**src/rtl/adder_rr_if.sv**
```systemverilog
// Bundles the requester-side operand channel and the response channel of the
// shared adder. The master side drives requests and consumes responses.
interface adder_rr_if #(
  parameter int WIDTH = 8,
  parameter int NREQ  = 4,
  parameter int IDW   = $clog2(NREQ)
);
  logic [NREQ-1:0]       req_valid;
  logic [NREQ*WIDTH-1:0] req_a;
  logic [NREQ*WIDTH-1:0] req_b;
  logic [NREQ-1:0]       req_ready;
  logic                  rsp_valid;
  logic                  rsp_ready;
  logic [IDW-1:0]        rsp_id;
  logic [WIDTH-1:0]      rsp_sum;
  logic                  rsp_carry;
  logic                  busy;

  modport master (
    output req_valid, req_a, req_b, rsp_ready,
    input  req_ready, rsp_valid, rsp_id, rsp_sum, rsp_carry, busy
  );

  modport slave (
    input  req_valid, req_a, req_b, rsp_ready,
    output req_ready, rsp_valid, rsp_id, rsp_sum, rsp_carry, busy
  );
endinterface

```
**src/rtl/adder_rr_scheduler.sv**
```systemverilog
// Round-robin arbiter in front of one registered WIDTH-bit adder. The winning
// requester's operands are summed on accept and returned tagged with its index.
//
//   state | meaning
//   EMPTY | no result held, any valid requester may be granted
//   FULL  | result held on rsp_*; a new grant only when rsp_ready consumes it
module adder_rr_scheduler #(
  parameter  int WIDTH = 8,
  parameter  int NREQ  = 4,
  localparam int IDW   = $clog2(NREQ)
) (
  input logic        clk,
  input logic        rst_n,
  adder_rr_if.slave  bus
);

  typedef enum logic {EMPTY, FULL} state_t;

  state_t           state;
  logic [IDW-1:0]   last;
  logic [IDW-1:0]   winner;
  logic [IDW-1:0]   idx;
  logic             found;
  logic             can_accept;
  logic             accept;
  logic [NREQ-1:0]  grant;
  logic [NREQ*WIDTH-1:0] a_shift;
  logic [NREQ*WIDTH-1:0] b_shift;
  logic [WIDTH:0]   sum_ext;

  logic             rsp_valid_q;
  logic [IDW-1:0]   rsp_id_q;
  logic [WIDTH-1:0] rsp_sum_q;
  logic             rsp_carry_q;

  // Reset gating keeps grants off while the block is held in reset.
  assign can_accept = rst_n && ((state == EMPTY) || bus.rsp_ready);

  // Search for the first valid requester starting just after the last winner.
  always_comb begin
    found  = 1'b0;
    winner = '0;
    idx    = '0;
    for (int k = 1; k <= NREQ; k++) begin
      idx = IDW'((int'(last) + k) % NREQ);
      if (!found && bus.req_valid[idx]) begin
        found  = 1'b1;
        winner = idx;
      end
    end
  end

  // One-hot ready to the winner only; operands of the winner feed the adder.
  always_comb begin
    grant   = (found && can_accept) ? (NREQ'(1) << winner) : '0;
    accept  = |(bus.req_valid & grant);
    a_shift = bus.req_a >> (int'(winner) * WIDTH);
    b_shift = bus.req_b >> (int'(winner) * WIDTH);
    sum_ext = {1'b0, a_shift[WIDTH-1:0]} + {1'b0, b_shift[WIDTH-1:0]};
  end

  // Response FSM: load a result on accept, release it when consumed.
  always_ff @(posedge clk or negedge rst_n) begin
    if (!rst_n) begin
      state       <= EMPTY;
      last        <= IDW'(NREQ - 1);
      rsp_valid_q <= 1'b0;
      rsp_id_q    <= '0;
      rsp_sum_q   <= '0;
      rsp_carry_q <= 1'b0;
    end else begin
      case (state)
        EMPTY: begin
          if (accept) begin
            state       <= FULL;
            rsp_valid_q <= 1'b1;
          end
        end
        FULL: begin
          if (!accept && bus.rsp_ready) begin
            state       <= EMPTY;
            rsp_valid_q <= 1'b0;
          end
        end
        default: begin
          state       <= EMPTY;
          rsp_valid_q <= 1'b0;
        end
      endcase
      if (accept) begin
        rsp_sum_q   <= sum_ext[WIDTH-1:0];
        rsp_carry_q <= sum_ext[WIDTH];
        rsp_id_q    <= winner;
        last        <= winner;
      end
    end
  end

  assign bus.req_ready = grant;
  assign bus.rsp_valid = rsp_valid_q;
  assign bus.busy      = rsp_valid_q;
  assign bus.rsp_id    = rsp_id_q;
  assign bus.rsp_sum   = rsp_sum_q;
  assign bus.rsp_carry = rsp_carry_q;

endmodule

```
**src/flat_wrapper.sv**
```systemverilog
// flat-port wrapper written by rule: the top's interface ports become plain ports
module adder_rr_scheduler_flat 
#(
  parameter  int WIDTH = 8,
  parameter  int NREQ  = 4,
  localparam int IDW   = $clog2(NREQ)
)
  (clk, rst_n, bus_req_valid, bus_req_a, bus_req_b, bus_rsp_ready, bus_req_ready, bus_rsp_valid, bus_rsp_id, bus_rsp_sum, bus_rsp_carry, bus_busy);
  adder_rr_if #(.WIDTH(WIDTH), .NREQ(NREQ)) bus_i ();
  input logic clk;
  input logic rst_n;
  input wire logic [$bits(bus_i.req_valid)-1:0] bus_req_valid;
  input wire logic [$bits(bus_i.req_a)-1:0] bus_req_a;
  input wire logic [$bits(bus_i.req_b)-1:0] bus_req_b;
  input wire logic [$bits(bus_i.rsp_ready)-1:0] bus_rsp_ready;
  output wire logic [$bits(bus_i.req_ready)-1:0] bus_req_ready;
  output wire logic [$bits(bus_i.rsp_valid)-1:0] bus_rsp_valid;
  output wire logic [$bits(bus_i.rsp_id)-1:0] bus_rsp_id;
  output wire logic [$bits(bus_i.rsp_sum)-1:0] bus_rsp_sum;
  output wire logic [$bits(bus_i.rsp_carry)-1:0] bus_rsp_carry;
  output wire logic [$bits(bus_i.busy)-1:0] bus_busy;
  assign bus_i.req_valid = bus_req_valid;
  assign bus_i.req_a = bus_req_a;
  assign bus_i.req_b = bus_req_b;
  assign bus_i.rsp_ready = bus_rsp_ready;
  assign bus_req_ready = bus_i.req_ready;
  assign bus_rsp_valid = bus_i.rsp_valid;
  assign bus_rsp_id = bus_i.rsp_id;
  assign bus_rsp_sum = bus_i.rsp_sum;
  assign bus_rsp_carry = bus_i.rsp_carry;
  assign bus_busy = bus_i.busy;
  adder_rr_scheduler #(.WIDTH(WIDTH), .NREQ(NREQ)) u_core (.clk(clk), .rst_n(rst_n), .bus(bus_i));
endmodule
```
**config.mk**
```make
export PLATFORM = ihp-sg13g2
export DESIGN_NAME = adder_rr_scheduler_flat
export DESIGN_NICKNAME = d
export VERILOG_FILES = /design/src/rtl/adder_rr_if.sv /design/src/rtl/adder_rr_scheduler.sv /design/src/flat_wrapper.sv
export SDC_FILE = /design/constraint.sdc
export NUM_CORES = 1
export LEC_CHECK = 0
export ABC_AREA = 1
export BUFFER_PORTS_ARGS = -buffer_cell sg13g2_buf_2
export CORE_UTILIZATION = 45
export DETAILED_ROUTE_END_ITERATION = 12
export PLACE_DENSITY = 0.73
export RECOVER_POWER = 100
export SLEW_MARGIN = 0
export SYNTH_ARGS = -nofsm -noshare
export SYNTH_HDL_FRONTEND = slang
export SYNTH_SLANG_ARGS = --single-unit
```
**constraint.sdc**
```tcl
create_clock -name clk -period 4.95 [get_ports clk]
set_clock_uncertainty 0.1 [all_clocks]
set_input_delay 1.2375 -clock clk [delete_from_list [all_inputs] [get_ports clk]]
set_output_delay 1.2375 -clock clk [all_outputs]
set_load 0.02 [all_outputs]
```
==> results_dict.tcl, run 1 <==
set metrics [dict create \
    yosys.area.top_type "dfrbpq_1" \
    synth_nets 304 \
    setup_viol 0 \
    slew_headroom_pct 89.1 \
    die-area_um2 12600 \
    avgSynthCellArea_um2 11.6 \
    grt-busiest-layer "Metal2" \
    cp.arrival_ns 2.41 \
    diodes 0 \
    synth_cells 233 \
    cts_sinks 15 \
    crit_path_start "bus_req_valid[1]" \
    final_nets 403 \
    die_w_um 112 \
    r2r_end "u_core.bus.rsp_sum[7]$_DFFE_PN0P_" \
    postCtsSetupBuffers 0 \
    rsz0062_at_grt "false" \
    taps 0 \
    reg2reg_depth 29 \
    min_from "u_core.bus.rsp_sum[7]$_DFFE_PN0P_" \
    syn2layout_area_growth_pct 29.0 \
    drc 0 \
    fin_ws_ns 1.21 \
    grt_pass1_wl_um 10700 \
    fin_crit_ns 3.74 \
    n_fill_cell 373 \
    place.gp.congestion 0.549 \
    yosys.area_share.simple_pct 40.4 \
    synth_mux_area_share_pct 0 \
    hold_depth 2 \
    track_usage_pct 7.47 \
    ant_nets 0 \
    ys_seq_area_share_pct 27.3 \
    hp-class "reg2reg" \
    antenna_found_initial 0 \
    clk_latency_ns 0.18 \
    critPathMaxFanout 8 \
    fin_crit_sh_pct 75.6 \
    fin_tns_setup_ns 0 \
    h-tree-depth 2 \
    die_y_um 112 \
    drt_wl_total_um 6650 \
    synth_comb_area_leader "simple AND/OR/NAND/NOR gates" \
    yosys_warnings 1 \
    rows 20 \
    cp_data_required_time_ns 3.61 \
    yosys_register_bits 15 \
    avgRoutedWirePerCell_um 20.1 \
    clk_transition_reported_paths_ns 0.03 \
    ioPinCount 88 \
    worst-setup-path-type "in2out" \
    synthDistinctLibCells 26 \
    dpl.hpwl_um 5790 \
    netlist.area_leader.share_pct 27.3 \
    grt_pass1_vias 1771 \
    place_ws_ns 1.31 \
    cp-end-kind "output port" \
    netlist_area_um2 2700 \
    grtUsagemetal4_pct 0 \
    whs_endpoint "u_core.bus.rsp_sum[7]$_DFFE_PN0P_" \
    ctsResizeCount 0 \
    core-area_um2 5810 \
    synth_compound_area_share_pct 16.3 \
    slew_violations 0 \
    synth_xor_area_share_pct 8.08 \
    first_iter_violations 58 \
    status "complete, no violations" \
    cts_tree "built" \
    grt_use_metal3_pct 11.8 \
    r2r-start "u_core.last[0]$_DFFE_PN1P_" \
    root_buffer "buf_4" \
    drv_fanout 0 \
    r2r_setup_slack_ns 2.08 \
    maxCapViolations 0 \
    postCtsHoldBufs 0 \
    hold_violations 0 \
    synth_area_leaders "dfrbpq_1 (27%), nand2_1 (17%), a22oi_1 (8.0%)" \
    cts_buffers 5 \
    grt_max_degree 9 \
    start_util_pct 46.4 \
    num_vias 1760 \
    grt-ovfl-total 0 \
    firstDrtPassIters 4 \
    drive_gt1_share_pct 26.0 \
    portBuffers 87 \
    grt.metal2_usage_pct 19.0 \
    ctsLongestPathBuffers 2 \
    fmax_mhz 267 \
    viasPerCell 5.32 \
    worst_slew_pin_slew_ns 0.273 \
    start_kind "input port" \
]
==> synth_stat cells <==
cell type and n:
a21o_1 2, a21oi_1 11, a21oi_2 1, a22oi_1 20, and2_1 2, buf_1 3, buf_2 3, buf_4 1
buf_8 2, dfrbpq_1 15, inv_1 16, inv_2 1, inv_4 1, nand2_1 62, nand2_2 13, nand2b_1 2
nand3_1 15, nand4_1 1, nor2_1 26, nor2_2 7, nor2b_2 1, nor3_1 3, o21ai_1 9, or2_1 1
xnor2_1 8, xor2_1 7
==> cells in the final DEF, fill, tap and decap left out <==
master and instances:
xor2_1 7, nor3_1 3, a22oi_1 20, nor2b_2 1
inv_2 1, a21o_1 2, or2_1 1, a21oi_1 12
nand3_1 15, nand2b_1 2, nor2_2 4, inv_1 17
nand4_1 1, nor2_1 29, buf_2 68, and2_1 2
inv_4 1, nand2_1 69, o21ai_1 9, nand2_2 6
xnor2_1 8, dfrbpq_1 15, buf_1 33, buf_4 5
==> logic make-up after synthesis <==
| group | Yosys count |
|---|---|
| xor+xnor | 15 |
| simple gates | 133 |
| buf+inv | 27 |
| flops | 15 |
| compound gates | 43 |
==> registers in the layout, summed over array words and instances (netlist names) <==
name and count:
u_core.bus.rsp_id 2, u_core.bus.rsp_carry 1, u_core.state 1, u_core.bus.rsp_sum 8, u_core.bus.busy 1, u_core.last 2
==> worst max-delay path, stage by stage <==
cell,delay [ns]
buf_1,0.07
nand2_1,0.04
nand2_1,0.09
nor2_1,0.17
inv_1,0.06
o21ai_1,0.15
a21oi_1,0.08
inv_1,0.13
buf_1,0.18
nor3_1,0.07
buf_1,0.12
==> how the worst max path moves through the flow <==
stage / end / slack [ns] / depth (start not counted)
floorplan: bus_req_ready[1] / 1.42 / 9
global placement: bus_req_ready[3] / 1.31 / 11
detailed placement: bus_req_ready[3] / 1.31 / 11
CTS: bus_req_ready[3] / 1.31 / 11
global route: u_core.bus.rsp_sum[7]$_DFFE_PN0P_ / 0.92 / 29
finish: bus_req_ready[3] / 1.21 / 11
==> per-layer routing <==
layer / part of all wire, % / routed length, um
Metal2: 56 / 3700
Metal3: 43 / 2850
Metal4: 1.5 / 97
Metal5: 0 / 0
==> area by class of cell <==
class                           count  area [um2]  area share (%)
Multi-Input combinational cell    191        1700            49.0
Timing Repair Buffer              101         856            24.6
Sequential cell                    15         735            21.1
Inverter                           18         105            3.03
Clock buffer                        5        72.6            2.09
Clock inverter                      1        5.44           0.156
==> per-stage QoR <==
step	hold WS [ns]	util [%]	cell area, um2	cells
floorplan	0.198	-	2700	233
finish	0.193	59.9	3480	331
global placement	0.184	59.9	3480	325
global route	0.213	59.9	3480	331
detailed placement	0.187	59.9	3480	325
CTS	0.198	61.2	3550	331
Power of run 1 is left out: the tool's default activity adds up to more than one toggle a clock period on the data nets, which glitch-free logic cannot reach.
==> inputs of run 2 (changes only) <==
clock period = 3.6 ns   (was 4.95 ns; I/O delays follow)
==> results_dict.tcl, run 2 (synthesized netlist as in run 1, its figures left out) <==
set metrics [dict create \
    status "complete, no violations" \
    viasPerCell 5.21 \
    cpPeakStageDelay_ns 0.30 \
    ctsLongestPathBuffers 2 \
    drc 0 \
    postCtsSetupBuffers 0 \
    path_cells "buf_1 -> nand2_1 -> nand2_1 -> nor2_1 -> nor2_1 -> nand2_1 -> nand3_1 -> nor2_1 -> buf_1 -> a22oi_1 -> nand2_1 -> xor2_1 -> nand2_1 -> nand2_2 -> nand2_2 -> nand2_2 -> nand2_2 -> nand2_2 -> nand2_2 -> nand2_1 -> nand2_2 -> a22oi_1" \
    grt.metal2_usage_pct 17.0 \
    track_usage_pct 6.98 \
    place.gp.congestion 0.543 \
    cp_data_required_time_ns 3.55 \
    drv_fanout 0 \
    root_buffer "buf_4" \
    slew_headroom_pct 89.1 \
    layout_commonest_cell "buf_2" \
    die-area_um2 12600 \
    setup_viol 0 \
    start_kind "input port" \
    taps 0 \
    grt_use_metal3_pct 11.6 \
    slew_violations 0 \
    grt-busiest-layer "Metal2" \
    hold_violations 0 \
    drt_wl_total_um 6500 \
    cp-end-kind "register" \
    grt_pass1_wl_um 10200 \
    core-area_um2 5810 \
    cts_tree "built" \
    largest_reg_flops 8 \
    ioPinCount 88 \
    dpl.hpwl_um 5620 \
    cp.arrival_ns 3.05 \
    drive_gt1_share_pct 28.1 \
    maxCapViolations 0 \
    h-tree-depth 2 \
    critPathBufInv 2 \
    ant_nets 0 \
    postCtsHoldBufs 0 \
    cpMostUsedCell "nand2_2" \
    worst-setup-path-type "in2reg" \
    final_cell_mix "buf_2 (68), nand2_1 (63), buf_1 (33)" \
    portBuffers 87 \
    seqCellArea_um2 735 \
    clk_transition_reported_paths_ns 0.04 \
    diodes 0 \
    fin_crit_ns 3.11 \
    firstDrtPassIters 4 \
    grt_max_degree 9 \
    rsz0062_at_grt "false" \
    avgRoutedWirePerCell_um 19.6 \
    n_fill_cell 362 \
    num_vias 1724 \
    start_util_pct 46.4 \
    final_nets 403 \
    multi_input_area_um2 1730 \
    cts_buffers 5 \
    crit_family "simple AND/OR/NAND/NOR gates" \
    grt_pass1_vias 1825 \
    rows 20 \
    syn2layout_area_growth_pct 30.0 \
    fmax_mhz 322 \
    grtUsagemetal4_pct 0 \
    die_y_um 112 \
    antenna_found_initial 0 \
    cts_sinks 15 \
    hp-class "reg2reg" \
    fin_tns_setup_ns 0 \
    crit_slowest_cell "nor2_1" \
    fin_crit_sh_pct 86.3 \
    ctsResizeCount 0 \
    critPathMaxFanout 8 \
    clk_latency_ns 0.18 \
    grt-ovfl-total 0 \
    worst_slew_pin_slew_ns 0.274 \
    first_iter_violations 63 \
    die_w_um 112 \
]
[run 2: worst reg2reg max path, stage by stage (launching register included)]
cell and delay, ns:
dfrbpq_1 0.19, buf_1 0.20, inv_4 0.09, nand2_1 0.04
nand2_1 0.09, nor2_1 0.16, nor2_1 0.09, nand2_1 0.06
nand3_1 0.23, nor2_1 0.30, buf_1 0.23, a22oi_1 0.10
nand2_1 0.08, xor2_1 0.15, nand2_1 0.09, nand2_2 0.05
nand2_2 0.05, nand2_2 0.05, nand2_2 0.05, nand2_2 0.05
nand2_2 0.05, nand2_1 0.05, nand2_2 0.05, a22oi_1 0.08
[run 2: final cells by class]
class,count,share of cell area (%)
inverter,18,3.00
clock buffer,5,2.07
multi-input combinational,191,49.4
clock inverter,1,0.155
sequential,15,21.0
timing repair buffer,101,24.4
[run 2: metal layers]
metal	part of all wire, %	wire length [um]
Metal2	54	3530
Metal3	45	2900
Metal4	1.0	66
Metal5	0	0
[run 2: stage by stage]
stage	utilization (%)	instance area, um2	hold WS (ns)	cells	worst slack, ns
finish	60.4	3510	0.203	331	0.494
floorplan	-	2700	0.198	233	0.749
detailed placement	59.9	3480	0.184	325	0.493
global route	60.4	3510	0.218	331	0.211
global placement	59.9	3480	0.189	325	0.515
CTS	61.2	3550	0.202	331	0.642
[run 2: worst paths after layout]
| check | from | slack (ns) | end | depth (start not counted) |
|---|---|---|---|---|
| worst max register to register | u_core.last[0]$_DFFE_PN1P_ | 0.81 | u_core.bus.rsp_carry$_DFFE_PN0P_ | 23 |
| worst max-delay path | bus_req_valid[1] | 0.49 | u_core.bus.rsp_carry$_DFFE_PN0P_ | 22 |
| worst min register to register | u_core.bus.rsp_sum[6]$_DFFE_PN0P_ | 0.20 | u_core.bus.rsp_sum[6]$_DFFE_PN0P_ | 2 |
| worst min-delay path | u_core.bus.rsp_sum[6]$_DFFE_PN0P_ | 0.20 | u_core.bus.rsp_sum[6]$_DFFE_PN0P_ | 2 |
| max in group asynchronous | rst_n | 2.24 | u_core.bus.rsp_sum[7]$_DFFE_PN0P_ | 2 |
| min in group asynchronous | rst_n | 0.92 | u_core.bus.busy$_DFFE_PN0P_ | 1 |
Power of run 2 is left out for the same reason.
